[config.mk]
export PLATFORM = asap7
export DESIGN_NAME = td4_core_flat
export DESIGN_NICKNAME = d
export VERILOG_FILES = /design/src/rtl/td4_if.sv /design/src/rtl/td4_core.sv /design/src/flat_wrapper.sv
export SDC_FILE = /design/constraint.sdc
export NUM_CORES = 1
export LEC_CHECK = 0
export BUFFER_PORTS_ARGS = -buffer_cell BUFx2_ASAP7_75t_R
export CORE_MARGIN = 1
export CORE_UTILIZATION = 55
export CORNER = TC
export CTS_BUF_LIST = BUFx8_ASAP7_75t_R
export DETAILED_ROUTE_END_ITERATION = 12
export HOLD_SLACK_MARGIN = 2.0
export PLACE_DENSITY = 0.8
export SETUP_SLACK_MARGIN = 2.0
export SYNTH_ARGS = -nofsm -noshare
export SYNTH_HDL_FRONTEND = slang
export SYNTH_SLANG_ARGS = --single-unit
[constraint.sdc]
# times in ps, capacitances in fF
create_clock -name clk -period 735 [get_ports clk]
set_input_delay 0 -clock clk [delete_from_list [all_inputs] [get_ports clk]]
set_output_delay 0 -clock clk [all_outputs]
set_load 1 [all_outputs]
[src/rtl/td4_if.sv]
// td4_if: ROM fetch and I/O port bundle of the TD4 core; halted exists only with TD4_HALT_DETECT_EN
interface td4_if;
    logic [3:0] rom_addr;
    logic [7:0] rom_data;
    logic [3:0] in_port;
    logic [3:0] out_port;
    logic       out_strobe;
`ifdef TD4_HALT_DETECT_EN
    logic       halted;
    modport master (output rom_addr, out_port, out_strobe, halted, input rom_data, in_port);
    modport slave  (input rom_addr, out_port, out_strobe, halted, output rom_data, in_port);
`else
    modport master (output rom_addr, out_port, out_strobe, input rom_data, in_port);
    modport slave  (input rom_addr, out_port, out_strobe, output rom_data, in_port);
`endif
endinterface

[src/rtl/td4_core.sv]
// td4_core: single-cycle 4-bit TD4 CPU; optional self-jump halt detection under TD4_HALT_DETECT_EN
module td4_core #(
    parameter logic [3:0] RESET_PC = 4'h0
) (
    input  logic  clk,
    input  logic  n_reset,
    td4_if.master bus
);
    logic [3:0] a, b, pc, op, im, src;
    logic [4:0] sum;
    logic       c, wa, wb, wo, jmp, run;
    assign op = bus.rom_data[7:4];
    assign im = bus.rom_data[3:0];
    assign bus.rom_addr = pc;
    // decode: pick the adder source and the single destination of the instruction
    always_comb begin
        src = 4'h0;
        wa  = 1'b0;
        wb  = 1'b0;
        wo  = 1'b0;
        jmp = 1'b0;
        case (op)
            4'b0000: begin src = a;           wa = 1'b1; end
            4'b0101: begin src = b;           wb = 1'b1; end
            4'b0011: wa = 1'b1;
            4'b0111: wb = 1'b1;
            4'b0001: begin src = b;           wa = 1'b1; end
            4'b0100: begin src = a;           wb = 1'b1; end
            4'b0010: begin src = bus.in_port; wa = 1'b1; end
            4'b0110: begin src = bus.in_port; wb = 1'b1; end
            4'b1001: begin src = b;           wo = 1'b1; end
            4'b1011: wo = 1'b1;
            4'b1111: jmp = 1'b1;
            4'b1110: jmp = !c;
            default: ;
        endcase
        sum = {1'b0, src} + {1'b0, im};
    end
`ifdef TD4_HALT_DETECT_EN
    logic halted;
    assign bus.halted = halted;
    assign run = !halted;
    // a taken jump onto itself can never leave, so latch halted until reset
    always_ff @(posedge clk or negedge n_reset) begin
        if (!n_reset) halted <= 1'b0;
        else if (jmp && im == pc) halted <= 1'b1;
    end
`else
    assign run = 1'b1;
`endif
    // architectural state update; carry is rewritten by every executed instruction
    always_ff @(posedge clk or negedge n_reset) begin
        if (!n_reset) begin
            pc             <= RESET_PC;
            a              <= 4'h0;
            b              <= 4'h0;
            c              <= 1'b0;
            bus.out_port   <= 4'h0;
            bus.out_strobe <= 1'b0;
        end else begin
            bus.out_strobe <= run && wo;
            if (run) begin
                pc <= jmp ? im : pc + 4'h1;
                c  <= sum[4];
                if (wa) a <= sum[3:0];
                if (wb) b <= sum[3:0];
                if (wo) bus.out_port <= sum[3:0];
            end
        end
    end
endmodule
[src/flat_wrapper.sv]
// flat-port wrapper written by rule: the top's interface ports become plain ports
module td4_core_flat 
#(
    parameter logic [3:0] RESET_PC = 4'h0
)
  (clk, n_reset, bus_rom_addr, bus_out_port, bus_out_strobe, bus_rom_data, bus_in_port);
  td4_if bus_i ();
  input  logic clk;
  input  logic n_reset;
  output wire logic [$bits(bus_i.rom_addr)-1:0] bus_rom_addr;
  output wire logic [$bits(bus_i.out_port)-1:0] bus_out_port;
  output wire logic [$bits(bus_i.out_strobe)-1:0] bus_out_strobe;
  input wire logic [$bits(bus_i.rom_data)-1:0] bus_rom_data;
  input wire logic [$bits(bus_i.in_port)-1:0] bus_in_port;
  assign bus_rom_addr = bus_i.rom_addr;
  assign bus_out_port = bus_i.out_port;
  assign bus_out_strobe = bus_i.out_strobe;
  assign bus_i.rom_data = bus_rom_data;
  assign bus_i.in_port = bus_in_port;
  td4_core #(.RESET_PC(RESET_PC)) u_core (.clk(clk), .n_reset(n_reset), .bus(bus_i));
endmodule
# Word-level counts from Yosys, hierarchy flattened
# Index checks and enable logic that the tools add are counted.
# totals
ff_bits,18
# op_classes
n_addsub,2
eq_ne,11
n_mux,6
n_reduce_logical,8
# ops
operator,n
$eq A4 B3 Y1 const B,4
$eq A4 B4 Y1 const B,4
$pmux W4 S3,1
$eq A4 B2 Y1 const B,2
$reduce_or A4 Y1,2
$reduce_or A2 Y1,3
$add A4 B4 Y5,1
$add A4 B1 Y4 const B,1
$eq A4 B1 Y1 const B,1
$logic_not A4 Y1,1
$mux W4,1
$mux W1,3
$reduce_or A3 Y1,1
$pmux W1 S2,1
$logic_not A1 Y1,1

# Longest topological paths before layout
# logic_depth
ltp_word,4
ltp_mapped,9
mapped_depth_nobuf,8

# Least setup slack after synthesis
# OpenSTA, ideal clock, no wires.
# synth_timing
kind,register to register
from,register u_core.b[0]
to,register u_core.b[2]
setup_ps,18.9
arrival_ps,263.6
t_required_ps,716.1
setup_slack_ps,452.5
path_stages_with_launch,9
n_path_buf,0
cell_sequence,DFFASRHQNx1 INVx1 AND4x1 OA21x2 INVx1 FAx1 XNOR2x2 XNOR2x2 OA21x2
# synth_between
elab_chain_len,2
# synth_lines
item,line,text
start: declaration,td4_core.sv:9,"logic [3:0] a, b, pc, op, im, src;"
start signal: assignment,td4_core.sv:66,if (wb) b <= sum[3:0];
$pmux W4 S3,td4_core.sv:22,case (op)
$add A4 B4 Y5,td4_core.sv:37,"sum = {1'b0, src} + {1'b0, im};"
# Every way passes these cells.
# A chain may end at the register's enable or synchronous reset.

# Worst setup path after layout
# Same ends and word-level chain as after synthesis.

==> impl_metrics.env <==
export IMPL_synth_top_cell_by_area="DFFASRHQNx1"
export IMPL_wirelength_m2_um=101
export IMPL_path_depth=8
export IMPL_num_fill_cells=130
export IMPL_final_min_clock_period_ps=297
export IMPL_start_util_pct=59.4
export IMPL_worst_ep_required_time_ps=763
export IMPL_core_area_um2=27.7
export IMPL_leakagePower_nw=13.7
export IMPL_vias_per_cell=5.74
export IMPL_startpoint_type="flip-flop"
export IMPL_syn_inst=122
export IMPL_drt_iter0_drc=16
export IMPL_cts_resized=0
export IMPL_critPathLaunch="u_core.b[0]"
export IMPL_total_power_mw=0.112
export IMPL_r2r_cells=8
export IMPL_wire_per_inst_um=1.44
export IMPL_ant_nets=0
export IMPL_clk_latency_ps=44
export IMPL_ioPinCount=23
export IMPL_fp_dieArea_um2=55.8
export IMPL_critPathCaptureType="flip-flop"
export IMPL_cts_tree="built"
export IMPL_ys_seq_area_share_pct=41.5
export IMPL_final_nets=187
export IMPL_slew_headroom_pct=75.5
export IMPL_synth_top_area_share_pct=41.5
export IMPL_path_cells="INVx1, AND4x1, OA21x2, INVx1, FAx1, XNOR2x2, XNOR2x2, OA21x2"
export IMPL_setup_violations=0
export IMPL_fp_dieW_um=7.47
export IMPL_synth_common_cells="21 x INVx1, 18 x DFFASRHQNx1, 11 x AO21x1, 11 x OA21x2, 9 x NAND2x1"
export IMPL_rrSetupSlack_ps=438
export IMPL_critical_path_top_delay_family="XOR/XNOR gates"
export IMPL_fin_crit_sh_pct=40.5
export IMPL_timing_rr_end="u_core.b[2]"
export IMPL_maxCapViolations=0
export IMPL_io_buffers=22
export IMPL_diodes=0
export IMPL_synthFlopType="DFFASRHQNx1"
export IMPL_clockRootBuffer="BUFx8"
export IMPL_wirelength_um=302
export IMPL_syn2layout_area_growth_pct=27.0
export IMPL_cts_max_path_buffers=2
export IMPL_reg2reg_from="u_core.b[0]"
export IMPL_crit_type="flip-flop to flip-flop"
export IMPL_hold_viol=0
export IMPL_drv_slew=0
export IMPL_critPathMaxFanout=3
export IMPL_peakVddDrop_uv=2410
export IMPL_numCtsBuffers=3
export IMPL_rows=19
export IMPL_place_area_um2=19.4
export IMPL_grt_first_pass_wirelength_um=529
export IMPL_rsz0062_at_grt="no"
export IMPL_grt_max_degree=19
export IMPL_drtPass1Iterations=3
export IMPL_async_reset_ff_share_pct=100
export IMPL_die_height_um=7.47
export IMPL_final_setup_skew_ps=1.60
export IMPL_yosysWarningCount=1
export IMPL_critical_path_buf_inv_count=2
export IMPL_clk_pin_slew_ps=14
export IMPL_min_path_type="primary input to flip-flop"
export IMPL_tns_ps=0
export IMPL_syn_avg_cell_area_um2=0.135
export IMPL_finalInstanceArea_um2=20.9
export IMPL_worst_pin_slew_ps=78.4
export IMPL_worst_path_max_delay_cell="DFFASRHQNx1"
export IMPL_synth_area_leaders="DFFASRHQNx1 41%, OA21x2 6.8%, AO21x1 5.9%, INVx1 5.6%, NAND2x1 4.8%"
export IMPL_yosysMostFrequentCell="INVx1"
export IMPL_status="finished, final reports clean"
export IMPL_synth_distinct_cells=27
export IMPL_grt_overflow=0
export IMPL_crit_end="u_core.b[2]"
export IMPL_crit_arrival_ps=326
export IMPL_cts_hold_buf=10
export IMPL_hpwl_um=225
export IMPL_routed_wl_m4_um=28
export IMPL_clock_sink_count=18
export IMPL_fmax_mhz=3360
export IMPL_routabilityCongestion=0.475
export IMPL_powerDensity_mw_per_mm2=5390
export IMPL_final_layout_size_suffix_gt1_share_pct=40.9
export IMPL_synth_area_um2=16.4
export IMPL_vias=1199
export IMPL_drc=0
export IMPL_postCtsSetupBuffers=0
export IMPL_dr_wl_m3_um=154
export IMPL_critical_path_max_stage_delay_ps=55
export IMPL_track_usage_pct=7.21
export IMPL_cts_max_level=1
export IMPL_grt_pass1_vias=1200
export IMPL_ys_ff_latch=18
[metrics by stage]
stage | util (%) | cells | setup WS [ps] | hold WS [ps]
floorplan | - | 139 | 453 | -21.2
global placement | 70.2 | 195 | 443 | 12.6
detailed placement | 70.2 | 195 | 441 | 13.1
CTS | 75.4 | 209 | 438 | 2.66
global route | 75.4 | 209 | 430 | 2.48
finish | 75.4 | 209 | 438 | 3.67
[kinds of logic after synthesis]
logic type / after synthesis / share of synthesized area [%]
compound gates: 29 / 19.8
xor+xnor: 5 / 4.96
fa+ha+maj: 3 / 2.84
buf+inv: 26 / 8.69
flops: 18 / 41.5
other cells: 1 / 0.266
simple gates: 40 / 22.0
[state kept, by name, indices dropped and copies added, names as in the netlist]
register,count
u_core.b,4
u_core.bus.out_strobe,1
u_core.c,1
u_core.a,4
u_core.bus.out_port,4
u_core.bus.rom_addr,4
[worst reg2reg max path, stage by stage, from the launching register on]
cell and delay (ps):
DFFASRHQNx1 55, INVx1 15, AND4x1 33, OA21x2 26
INVx1 15, FAx1 38, XNOR2x2 44, XNOR2x2 32
OA21x2 23
[placed cells by master, fill, tap and decap left out]
master / netlist / final
OA21x2: 11 / 11
INVx2: 1 / 1
XNOR2x2: 4 / 4
BUFx8: 0 / 4
AND4x1: 3 / 3
OR3x1: 5 / 5
DFFASRHQNx1: 18 / 18
AND3x2: 1 / 1
AO32x2: 1 / 1
AO21x1: 11 / 11
NAND2x2: 1 / 1
AND2x2: 7 / 7
NOR2x1: 8 / 8
FAx1: 1 / 1
MAJx2: 2 / 2
AOI21x1: 1 / 1
BUFx2: 1 / 32
OA211x2: 1 / 1
OR2x2: 2 / 2
INVx1: 21 / 21
AO221x1: 1 / 1
NAND2x1: 9 / 9
AND3x1: 4 / 4
TIEHIx1: 1 / 18
OA31x2: 3 / 3
XNOR2x1: 1 / 1
[worst min path at each step]
stage	from	to	slack (ps)	cells after the start
after CTS	bus_rom_data[3]	u_core.c	3	3
after floorplan	n_reset	u_core.a[0]	-21	0
after global routing	bus_rom_data[3]	u_core.c	2	3
after global placement	n_reset	u_core.a[0]	13	1
after detailed placement	n_reset	u_core.a[0]	13	1
final	bus_rom_data[3]	u_core.c	4	3
[area by class of cell]
cell class	instances	area, um2	share of cell area (%)
tie	18	0.787	3.77
clock buffer	4	0.700	3.35
inverter	22	0.977	4.68
timing repair buffer	32	2.33	11.2
multi-input combinational	77	8.15	39.0
sequential	18	6.82	32.7
tap	38	1.11	5.31
[metal layers]
layer / up-vias / GRT usage, % / part of all wire (%)
M1: 469 / - / -
M5: 0 / 3.70 / 5.6
M7: - / 0 / 0
M2: 630 / 15.3 / 33
M6: 0 / 0 / 0
M3: 81 / 14.6 / 51
M4: 19 / 1.59 / 9.3
[power by group]
| part | switching [mW] | internal [mW] |
|---|---|---|
| Sequential | 0.00515 | 0.0365 |
| Combinational | 0.0188 | 0.0241 |
| Clock | 0.00952 | 0.0184 |
| Total | 0.0335 | 0.0790 |
No activity file was read; power rests on OpenSTA's default activity.
